**config.mk**
```make
export PLATFORM = ihp-sg13g2
export DESIGN_NAME = output_readout_scheduler
export DESIGN_NICKNAME = d
export VERILOG_FILES = /design/src/rtl/output_readout_scheduler.sv
export SDC_FILE = /design/constraint.sdc
export NUM_CORES = 1
export LEC_CHECK = 0
export BUFFER_PORTS_ARGS = -buffer_cell sg13g2_buf_2
export CAP_MARGIN = 20
export CORE_ASPECT_RATIO = 0.8
export CORE_MARGIN = 35
export CORE_UTILIZATION = 46
export DETAILED_ROUTE_END_ITERATION = 10
export HOLD_SLACK_MARGIN = 0.12
export PLACE_DENSITY = 0.79
export SKIP_CTS_REPAIR_TIMING = 1
export SLEW_MARGIN = 20
export SYNTH_ARGS = -nofsm -noshare
export SYNTH_HDL_FRONTEND = slang
export SYNTH_SLANG_ARGS = --single-unit
```
**constraint.sdc**
```tcl
create_clock -name clk -period 1.87 [get_ports clk]
set_input_delay 0 -clock clk [delete_from_list [all_inputs] [get_ports clk]]
set_output_delay 0 -clock clk [all_outputs]
set_load 0.01 [all_outputs]
```
**src/rtl/output_readout_scheduler.sv**
```systemverilog
// Output readout scheduler: reads one row from every output BRAM at once,
// buffers it, then streams the row word by word over an AXI-Stream master.
module output_readout_scheduler #(
    parameter int DW         = 16,
    parameter int NUM_BRAMS  = 16,
    parameter int ADDR_WIDTH = 9,
    parameter int DEPTH      = 512
) (
    input  logic                            clk,
    input  logic                            rst_n,
    input  logic                            start,
    input  logic [ADDR_WIDTH:0]             num_rows,
    input  logic                            abort,
    output logic                            ext_read_mode,
    output logic [NUM_BRAMS-1:0]            ext_read_en,
    output logic [NUM_BRAMS*ADDR_WIDTH-1:0] ext_read_addr_flat,
    input  logic [NUM_BRAMS*DW-1:0]         bram_read_data_flat,
    output logic [DW-1:0]                   m_axis_tdata,
    output logic                            m_axis_tvalid,
    input  logic                            m_axis_tready,
    output logic                            m_axis_tlast,
    output logic                            busy,
    output logic                            done
);

    localparam int WW = (NUM_BRAMS > 1) ? $clog2(NUM_BRAMS) : 1;
    localparam logic [WW-1:0]       WLast   = WW'(NUM_BRAMS - 1);
    localparam logic [ADDR_WIDTH:0] RowsMax = (ADDR_WIDTH + 1)'(DEPTH);

    typedef enum logic [2:0] {StIdle, StRead, StCapture, StStream, StFinish} state_e;

    state_e                state_q;
    logic [ADDR_WIDTH-1:0] r_q;
    logic [ADDR_WIDTH:0]   rows_q;
    logic [WW-1:0]         w_q;
    logic [DW-1:0]         row_q [NUM_BRAMS];

    logic last_row;
    logic last_word;
    logic hs;

    assign last_row  = ({1'b0, r_q} == (rows_q - (ADDR_WIDTH + 1)'(1)));
    assign last_word = (w_q == WLast);
    assign hs        = (state_q == StStream) && m_axis_tready;

    always_ff @(posedge clk or negedge rst_n) begin
        if (!rst_n) begin
            state_q <= StIdle;
            r_q     <= '0;
            rows_q  <= '0;
            w_q     <= '0;
            for (int k = 0; k < NUM_BRAMS; k++) begin
                row_q[k] <= '0;
            end
        end else begin
            unique case (state_q)
                StIdle: begin
                    if (start) begin
                        r_q     <= '0;
                        w_q     <= '0;
                        rows_q  <= (num_rows > RowsMax) ? RowsMax : num_rows;
                        state_q <= (num_rows == '0) ? StFinish : StRead;
                    end
                end
                StRead: begin
                    state_q <= abort ? StFinish : StCapture;
                end
                StCapture: begin
                    for (int k = 0; k < NUM_BRAMS; k++) begin
                        row_q[k] <= bram_read_data_flat[k*DW +: DW];
                    end
                    state_q <= abort ? StFinish : StStream;
                end
                StStream: begin
                    // A handshake in the abort cycle still counts; abort only steers the state.
                    if (hs) begin
                        if (last_word) begin
                            w_q <= '0;
                            if (!last_row) begin
                                r_q <= r_q + ADDR_WIDTH'(1);
                            end
                        end else begin
                            w_q <= w_q + WW'(1);
                        end
                    end
                    if (abort) begin
                        state_q <= StFinish;
                    end else if (hs && last_word) begin
                        state_q <= last_row ? StFinish : StRead;
                    end
                end
                StFinish: begin
                    state_q <= StIdle;
                end
                default: begin
                    state_q <= StIdle;
                end
            endcase
        end
    end

    // Outputs decode flops only, so no input reaches an output combinationally.
    assign ext_read_mode      = (state_q == StRead) || (state_q == StCapture) ||
                                (state_q == StStream);
    assign ext_read_en        = {NUM_BRAMS{state_q == StRead}};
    assign ext_read_addr_flat = {NUM_BRAMS{r_q}};
    assign m_axis_tvalid      = (state_q == StStream);
    assign m_axis_tdata       = m_axis_tvalid ? row_q[w_q] : '0;
    assign m_axis_tlast       = m_axis_tvalid && last_word && last_row;
    assign busy               = (state_q != StIdle);
    assign done               = (state_q == StFinish);

endmodule
```
==> impl_metrics.py, run 1 <==
metrics = {
    "cells_and_area": {
        "nFillCells": 2113,
        "drive_gt1_frac": 0.303,
        "ff_latch_area_mm2": 0.0138,
        "area_growth_pct": 42.3,
        "nets": 2033,
        "fin_util": 0.668,
        "multi_input_area_mm2": 0.00939,
        "instances_no_fill": 1766,
    },
    "timing": {
        "clock_skew_ns": 0.00774,
        "fin_tns_setup_ns": 0,
        "finalSetupViolCount": 0,
        "max_freq_mhz": 570,
        "setup_slack_ns": 0.117,
        "worst_slew_pin_slew_ns": 0.380,
        "min_period_ns": 1.75,
        "drv_slew": 0,
        "drv_fanout": 0,
        "finalCritPeriodShare": 0.937,
        "relSlewSlack": 0.849,
        "hold_violations": 0,
    },
    "critical_path": {
        "crit_top_cell": "buf_2",
        "crit_arrival_ns": 1.75,
        "path_class": "reg -> out",
        "crit_buf_inv": 4,
        "cpPeakStageDelay_ns": 0.27,
        "required_ns": 1.87,
        "r2r_slack_ns": 0.20,
        "critPathSlowestCell": "dfrbpq_1",
        "r2r_end": "r_q[5]",
        "crit_chain": "buf_2 -> buf_2 -> buf_1 -> mux4_1 -> mux4_1 -> and2_1 -> buf_2",
        "start_kind": "flop",
        "endpoint_kind": "output port",
        "r2r.worst_path.cells": 11,
        "cp_num_cells": 7,
        "cp_max_fo": 8,
        "rr_startpoint": "rows_q[1]",
        "cp_top_family": "buffers and inverters",
    },
    "clocking": {
        "htree_levels": 3,
        "clk_latency_ns": 0.30,
        "clock-sinks": 282,
        "cts_buffer_depth": 3,
        "cts_inserted_buffers": 45,
        "clkTransAtPathRegs_ns": 0.03,
        "cts_root_buf": "buf_8",
        "cts_tree": "built",
    },
    "floorplan": {
        "die_area_mm2": 0.0919,
        "fp.dieW_um": 330,
        "io_pins": 452,
        "start_util": 0.470,
        "taps": 0,
        "core_area_mm2": 0.0531,
        "rows": 54,
        "die_h_um": 278,
    },
    "min_path": {
        "min_to": "row_q[219]",
        "whs_path_depth": 3,
        "hp-start": "bram_read_data_flat[43]",
        "min_path_type": "in -> reg",
    },
    "routing": {
        "wl_per_cell_um": 44.5,
        "routed_wl_um": 78700,
        "avgViaCountPerCell": 6.20,
        "routed.top_layer": "Metal4",
        "drt.antenna.violating_nets": 0,
        "drt_iter0_markers": 776,
        "dr.pass1.iters": 5,
        "wl_metal4_um": 2730,
        "drt-metal2-wl_um": 41600,
        "route.detailed.drc": 0,
        "route.metal3.wl_um": 34300,
        "via_count": 10900,
    },
    "job": {
        "maxCapViolCount": 0,
    },
    "placed_design": {
        "hpwl_um": 57100,
        "routabilityCongestion": 0.637,
        "portBuffers": 451,
        "placedCellCount": 1429,
        "dp_slack_ns": 0.0944,
    },
    "grt": {
        "grtUsageTotal": 0.0905,
        "grt_pass1_vias": 10100,
        "overflow": 0,
        "grt_pass1_wl_um": 90400,
        "grt_max_degree": 9,
        "antenna_found_initial": 1,
    },
    "synthesis": {
        "mappedNetlistNets": 1295,
        "yosys_warnings": 1,
        "ys_types": 31,
        "synth-seq-cells": 282,
        "synthCells": 1024,
        "syn_area_mm2": 0.0249,
        "syn_area_per_cell_um2": 24.4,
        "ys_seq_area_frac": 0.554,
    },
    "power_and_ir_drop": {
        "p_leak_nw": 1500,
        "power_density_mw_per_mm2": 788,
        "total_power_mw": 28.0,
        "peakVddDrop_uv": 10600,
    },
    "outcome": {
        "status": "finished clean",
    },
}
[kinds of logic (layout without fill, tap and decap cells)]
family | count (synthesis) | count (layout) | share of synthesized area
AO/OA/AOI/OAI | 48 | 48 | 0.0188
XOR/XNOR | 7 | 7 | 0.00407
buffers and inverters | 231 | 972 | 0.0697
flip-flops | 282 | 282 | 0.554
multiplexers | 339 | 339 | 0.311
other | 0 | 1 | 0
AND/OR/NAND/NOR | 117 | 117 | 0.0432
[layer usage]
metal,GRT usage,vias to the layer above
Metal3,0.160,295
Metal1,-,5346
Metal4,0.000919,0
Metal2,0.205,5304
Metal5,0,-
[worst register-to-register path: cells and delay by family, from the launching register on]
| family | cells | stage delay (ns) |
|---|---|---|
| buffers and inverters | 3 | 0.35 |
| and+or+nand+nor | 6 | 0.81 |
| DFF | 1 | 0.21 |
| AOI/OAI and AO/OA | 2 | 0.20 |
[flip-flops by register name, summed over array words and instances, names as in the netlist]
name	cells
state_q	3
w_q	4
rows_q	10
r_q	9
row_q	256
[report_power, final]
part / switching, mW / internal (mW) / total [mW]
registers: 1.26 / 12.3 / 13.5
logic: 3.72 / 5.35 / 9.07
clock network: 1.83 / 3.53 / 5.36
total: 6.81 / 21.1 / 28.0
[area by class of cell]
| class | count | share of cell area |
|---|---|---|
| sequential | 282 | 0.389 |
| antenna | 1 | 0.000153 |
| timing repair buffer | 908 | 0.286 |
| clock buffer | 50 | 0.0584 |
| multi-input combinational | 511 | 0.265 |
| inverter | 14 | 0.00215 |
[synthesized netlist by cell type (all sizes together)]
cell,instances,area (um2)
dfrbpq,282,13800
mux2,259,4700
buf,217,1660
mux4,80,3050
o21ai,27,245
and2,26,236
nand2,22,163
inv,14,76.2
nor2,14,102
nand2b,13,118
a21oi,11,99.8
nand3,9,81.6
nor3,6,54.4
or4,6,87.1
or2,5,47.2
xor2,5,72.6
a21o,4,50.8
a22oi,4,43.4
nand4,4,43.5
nor4,4,54.4
nand3b,3,38.1
nor2b,3,27.2
a221oi,2,29.0
and3,2,25.4
xnor2,2,29.0
[placed cells by master (no fill, tap or decap), types with 3 or more instances in the layout]
cell / instances
a22oi_1: 4
buf_1: 145
nand2_1: 21
or2_1: 4
mux2_1: 259
nand4_1: 4
buf_8: 15
buf_2: 470
nand3b_1: 3
nor2b_1: 3
or4_1: 6
inv_1: 14
mux4_1: 80
buf_16: 41
nand3_1: 9
o21ai_1: 27
nand2b_1: 13
a21oi_1: 11
xor2_1: 5
nor2_1: 14
and2_1: 26
a21o_1: 4
nor3_1: 6
buf_4: 5
dfrbpq_1: 282
nor4_1: 3
dlygate4sd3_1: 282
[how the worst max path moves through the flow]
stage	startpoint	end	slack, ns
6_report	w_q[1]	m_axis_tdata[12]	0.12
5_1_grt	w_q[1]	m_axis_tdata[12]	-0.02
4_1_cts	rows_q[0]	m_axis_tlast	-0.14
3_5_place_dp	rows_q[0]	r_q[0]	0.09
3_3_place_gp	rows_q[0]	r_q[0]	0.17
2_1_floorplan	r_q[8]	r_q[5]	0.35
[metrics by stage]
stage,instance area [um2],hold WS (ns)
after detailed placement,28800,0.176
after CTS,30900,-0.160
after global routing,35500,0.217
final,35500,0.245
after floorplan,24900,0.0598
after global placement,28800,0.177
Power figures use the tool's default switching activity.
==> run 2, diff against run 1 <==
CORE_ASPECT_RATIO = not set   (was 0.8)
PLACE_DENSITY = 0.73   (was 0.79)
==> run 2 against run 1 <==
Global-route usage about the same. Flip-flop and latch count unchanged. Register-to-register slack got worse by 0.11 ns. Utilization increased by 0.20 points. Critical path depth increased by 3. Routed wire length decreased by 1.6%.
==> impl_metrics.py, run 2 (synthesized netlist as in run 1, its figures left out) <==
metrics = {
    "outcome": {
        "status": "finished clean",
    },
    "cells_and_area": {
        "largest_register_ffs": 256,
        "nFillCells": 2107,
        "insertedDiodeCount": 0,
        "final_common_cell": "buf_2",
        "fin_area_mm2": 0.0354,
        "final_cell_mix": "buf_2 (471), dlygate4sd3_1 (284), dfrbpq_1 (282), mux2_1 (259), buf_1 (129)",
        "area_growth_pct": 41.9,
        "nets": 2020,
        "top_register": "row_q",
        "largestRegisters": "row_q x256, rows_q x10, r_q x9",
        "drive_gt1_frac": 0.305,
    },
    "grt": {
        "grt_pass1_wl_um": 90600,
        "grtUsageTotal": 0.0902,
        "antenna_found_initial": 0,
        "overflow": 0,
        "grt_max_degree": 9,
        "grt_pass1_vias": 10100,
    },
    "clocking": {
        "cts_root_buf": "buf_8",
        "clk_latency_ns": 0.31,
        "clkTransAtPathRegs_ns": 0.03,
        "cts_tree": "built",
        "cts_buffer_depth": 3,
        "htree_levels": 3,
        "clock-sinks": 282,
        "cts_inserted_buffers": 45,
    },
    "power_and_ir_drop": {
        "clkPwrFrac": 0.193,
        "peakVddDrop_uv": 7670,
        "total_power_mw": 27.8,
        "internal_power_mw": 21.1,
        "p_leak_nw": 1480,
        "p_sw_frac": 0.240,
        "p_comb_frac": 0.322,
        "power_density_mw_per_mm2": 786,
        "seqPwrFrac": 0.485,
        "p_sw_mw": 6.68,
    },
    "critical_path": {
        "start_kind": "flop",
        "path_class": "reg -> reg",
        "r2r.worst_path.cells": 10,
        "cp_max_fo": 8,
        "crit_top_cell": "o21ai_1",
        "critPathSlowestCell": "dlygate4sd3_1",
        "required_ns": 2.06,
        "r2r_end": "state_q[0]",
        "r2r_slack_ns": 0.09,
        "endpoint_kind": "flop",
        "rr_startpoint": "rows_q[1]",
        "crit_arrival_ns": 1.97,
        "cpPeakStageDelay_ns": 0.40,
        "crit_chain": "nor4_2 -> buf_2 -> and3_1 -> a221oi_1 -> o21ai_1 -> nand4_1 -> buf_4 -> o21ai_1 -> a22oi_1 -> dlygate4sd3_1",
    },
    "placed_design": {
        "dp_slack_ns": 0.188,
        "place_area_mm2": 0.0287,
        "portBuffers": 451,
        "hpwl_um": 55700,
        "routabilityCongestion": 0.615,
    },
    "timing": {
        "holdWs_ns": 0.242,
        "clock_skew_ns": 0.0101,
        "fin_tns_setup_ns": 0,
        "hold_violations": 0,
        "max_freq_mhz": 561,
        "drv_fanout": 0,
        "relSlewSlack": 0.858,
        "finalSetupViolCount": 0,
        "setup_slack_ns": 0.0874,
        "worst_slew_pin_slew_ns": 0.357,
        "drv_slew": 0,
        "min_period_ns": 1.78,
        "finalCritPeriodShare": 0.953,
    },
    "floorplan": {
        "core_area_mm2": 0.0528,
        "start_util": 0.473,
        "taps": 0,
        "die_area_mm2": 0.0917,
        "die_h_um": 303,
        "rows": 60,
        "io_pins": 452,
        "fp.dieW_um": 303,
    },
    "routing": {
        "route.detailed.drc": 0,
        "avgViaCountPerCell": 6.31,
        "dr.pass1.iters": 4,
        "wl_per_cell_um": 44.2,
        "routed_wl_um": 77400,
        "drt_iter0_markers": 741,
        "via_count": 11000,
        "drt.antenna.violating_nets": 0,
    },
    "min_path": {
        "min_path_type": "in -> reg",
        "hp-start": "bram_read_data_flat[58]",
        "whs_path_depth": 3,
        "min_to": "row_q[202]",
    },
    "job": {
        "maxCapViolCount": 0,
    },
}
## run 2: cell count changes in the layout (fill, tap and decap cells not counted), sizes merged
cell         before  now
dlygate4sd3     282  284
buf             676  661
antennanp         1    0
## run 2: per-layer routing
metal,vias to the layer above,GRT usage,wire length [um]
Metal2,5438,0.206,41200
Metal3,296,0.157,33600
Metal1,5310,-,-
Metal4,4,0.00250,2580
Metal5,-,0,42
## run 2: cell type report
cell class / count / area [um2] / share of cell area
repair buffers: 895 / 10000 / 0.284
flip-flops and latches: 282 / 13800 / 0.390
inverters: 14 / 76.2 / 0.00215
clock buffers: 50 / 2070 / 0.0585
multi-input cells: 511 / 9390 / 0.265
## run 2: how the worst max path moves through the flow
stage,cells after the start,from,slack (ns),to
after global routing,10,rows_q[1],-0.01,state_q[0]
after detailed placement,9,rows_q[0],0.19,r_q[5]
after CTS,9,rows_q[0],-0.05,m_axis_tlast
final,10,rows_q[1],0.09,state_q[0]
after floorplan,10,r_q[8],0.35,r_q[5]
after global placement,9,rows_q[0],0.22,r_q[5]
## run 2: through the flow
step	utilization	instances
after floorplan	-	1024
after global placement	0.543	1416
after detailed placement	0.543	1417
after CTS	0.582	1467
after global routing	0.670	1752
final	0.670	1752
## run 2: power by group through the flow
stage	clock network (mW)	registers [mW]	logic (mW)
final	5.36	13.5	8.97
after CTS	5.34	13.4	8.43
after detailed placement	0	13.5	8.36
after global routing	5.56	13.7	9.54
after floorplan	0	13.0	6.13
after global placement	0	13.4	8.26
## run 2: worst max-delay path, delay by kind of cell, from the launching register on
family	cells	cell delay, ns
simple gates	3	0.40
flops	1	0.21
compound gates	4	0.39
buf+inv	3	0.67
==> run 3, diff against run 2 <==
CELL_PAD_IN_SITES_DETAIL_PLACEMENT = 2   (was not set)
CELL_PAD_IN_SITES_GLOBAL_PLACEMENT = 2   (was not set)
CORE_UTILIZATION = 37   (was 46)
PLACE_DENSITY = not set   (was 0.73)
PLACE_DENSITY_LB_ADDON = 0.1   (was not set)
==> run 3 against run 2 <==
Routed wire length rose by 8.9%. First-iteration DRC count fell by 44%. Via count fell by 2.3%. Die area rose by 18%. Global-route usage fell by 0.63 points. Clock-buffer cell count did not move. Largest cell class unchanged.
==> impl_metrics.py, run 3 (synthesized netlist as in run 1, its figures left out) <==
metrics = {
    "outcome": {
        "status": "finished clean",
    },
    "critical_path": {
        "crit_arrival_ns": 1.95,
        "crit_chain": "nor4_2 -> buf_2 -> and3_1 -> a221oi_1 -> o21ai_1 -> nand4_1 -> buf_4 -> o21ai_1 -> a22oi_1 -> dlygate4sd3_1",
        "endpoint_kind": "flop",
        "cp_max_fo": 8,
        "required_ns": 2.07,
        "crit_top_cell": "o21ai_1",
        "cpPeakStageDelay_ns": 0.40,
        "critPathSlowestCell": "dlygate4sd3_1",
        "start_kind": "flop",
        "path_class": "reg -> reg",
    },
    "power_and_ir_drop": {
        "p_sw_mw": 6.90,
        "p_sw_frac": 0.246,
        "internal_power_mw": 21.1,
        "seqPwrFrac": 0.481,
        "power_density_mw_per_mm2": 791,
        "peakVddDrop_uv": 11600,
        "p_leak_nw": 2210,
        "clkPwrFrac": 0.193,
        "p_comb_frac": 0.326,
    },
    "min_path": {
        "min_path_type": "in -> reg",
    },
    "floorplan": {
        "rows": 67,
        "io_pins": 452,
        "taps": 0,
        "start_util": 0.380,
        "die_h_um": 330,
        "core_area_mm2": 0.0656,
        "fp.dieW_um": 330,
        "die_area_mm2": 0.109,
    },
    "timing": {
        "drv_slew": 0,
        "hold_violations": 0,
        "finalCritPeriodShare": 0.937,
        "max_freq_mhz": 571,
        "setup_slack_ns": 0.118,
        "worst_slew_pin_slew_ns": 0.431,
        "clock_skew_ns": 0.0113,
        "drv_fanout": 0,
        "finalSetupViolCount": 0,
        "relSlewSlack": 0.828,
        "min_period_ns": 1.75,
    },
    "clocking": {
        "cts_inserted_buffers": 45,
        "cts_buffer_depth": 3,
        "cts_root_buf": "buf_8",
        "clock-sinks": 282,
        "cts_tree": "built",
        "clkTransAtPathRegs_ns": 0.03,
        "clk_latency_ns": 0.31,
        "htree_levels": 3,
    },
    "routing": {
        "via_count": 10800,
        "route.metal3.wl_um": 37500,
        "drt-metal2-wl_um": 45900,
        "avgViaCountPerCell": 6.12,
        "wl_per_cell_um": 47.8,
        "drt_iter0_markers": 418,
        "wl_metal4_um": 900,
        "routed_wl_um": 84200,
        "drt.antenna.violating_nets": 0,
        "route.detailed.drc": 0,
        "dr.pass1.iters": 4,
    },
    "cells_and_area": {
        "area_growth_pct": 42.1,
        "nFillCells": 3629,
        "nets": 2029,
        "final_cell_mix": "buf_2 (474), dlygate4sd3_1 (281), dfrbpq_1 (281), mux2_1 (259), buf_1 (137)",
        "ff_latch_area_mm2": 0.0138,
        "top_register": "row_q",
        "final_common_cell": "buf_2",
        "largestRegisters": "row_q x256, rows_q x10, r_q x9",
        "fin_util": 0.540,
        "multi_input_area_mm2": 0.00939,
        "largest_register_ffs": 256,
        "drive_gt1_frac": 0.307,
    },
    "grt": {
        "grt_max_degree": 9,
        "grtUsageTotal": 0.0839,
        "grt_pass1_vias": 10700,
        "antenna_found_initial": 2,
        "overflow": 0,
        "grt_pass1_wl_um": 98400,
    },
    "job": {
        "maxCapViolCount": 0,
    },
    "placed_design": {
        "dp_slack_ns": 0.116,
        "routabilityCongestion": 0.621,
        "portBuffers": 451,
        "hpwl_um": 61700,
    },
}
[run 3: cell count changes in the layout (fill, tap and decap cells not counted), moves of 2 or more]
cell,before,now
buf_4,7,9
buf_1,129,137
buf_2,471,474
dlygate4sd3_1,284,281
antennanp,0,2
[run 3: through the flow]
stage / setup TNS [ns] / instance area [um2] / total power, mW / hold WS [ns] / std cells
2_1_floorplan: 0 / 24900 / 19.2 / 0.0598 / 1024
3_3_place_gp: 0 / 28700 / 21.9 / 0.173 / 1426
3_5_place_dp: 0 / 28700 / 22.1 / 0.170 / 1426
4_1_cts: -0.140 / 30800 / 27.5 / -0.166 / 1476
5_1_grt: -0.00521 / 35500 / 29.1 / 0.196 / 1763
6_report: 0 / 35500 / 28.0 / 0.235 / 1763
[run 3: path summary, 6_finish.rpt]
| kind | to | from | slack, ns | cells past startpoint |
|---|---|---|---|---|
| max reg2reg | state_q[0] | rows_q[3] | 0.12 | 10 |
| min reg2reg | row_q[115] | row_q[115] | 0.31 | 1 |
| max in group asynchronous | rows_q[6] | rst_n | 0.80 | 5 |
| min in group asynchronous | row_q[75] | rst_n | 0.51 | 3 |
| max | state_q[0] | rows_q[3] | 0.12 | 10 |
| min | state_q[1] | abort | 0.24 | 3 |
[run 3: metal layers]
| metal | part of all wire | global-route usage | vias to the layer above |
|---|---|---|---|
| Metal1 | - | - | 5346 |
| Metal2 | 0.54 | 0.194 | 5354 |
| Metal3 | 0.44 | 0.146 | 97 |
| Metal4 | 0.011 | 0 | 0 |
| Metal5 | 0 | 0 | - |
[run 3: critical path, delay by kind of cell (launching register included)]
family / cells / cell delay (ns)
AOI/OAI and AO/OA: 4 / 0.37
buffers and inverters: 3 / 0.66
DFF: 1 / 0.20
and+or+nand+nor: 3 / 0.40
[run 3: power by group through the flow]
| stage | registers (mW) | clock network, mW | logic, mW |
|---|---|---|---|
| 5_1_grt | 13.7 | 5.65 | 9.76 |
| 6_report | 13.5 | 5.41 | 9.14 |
| 3_5_place_dp | 13.5 | 0 | 8.56 |
| 2_1_floorplan | 13.0 | 0 | 6.13 |
| 4_1_cts | 13.4 | 5.41 | 8.60 |
| 3_3_place_gp | 13.5 | 0 | 8.45 |
[run 3: layout make-up]
cell class              instances  share of cell area
flip-flops and latches        282               0.390
repair buffers                904               0.284
multi-input cells             511               0.265
clock buffers                  50              0.0584
inverters                      14             0.00215
diodes                          2            0.000307
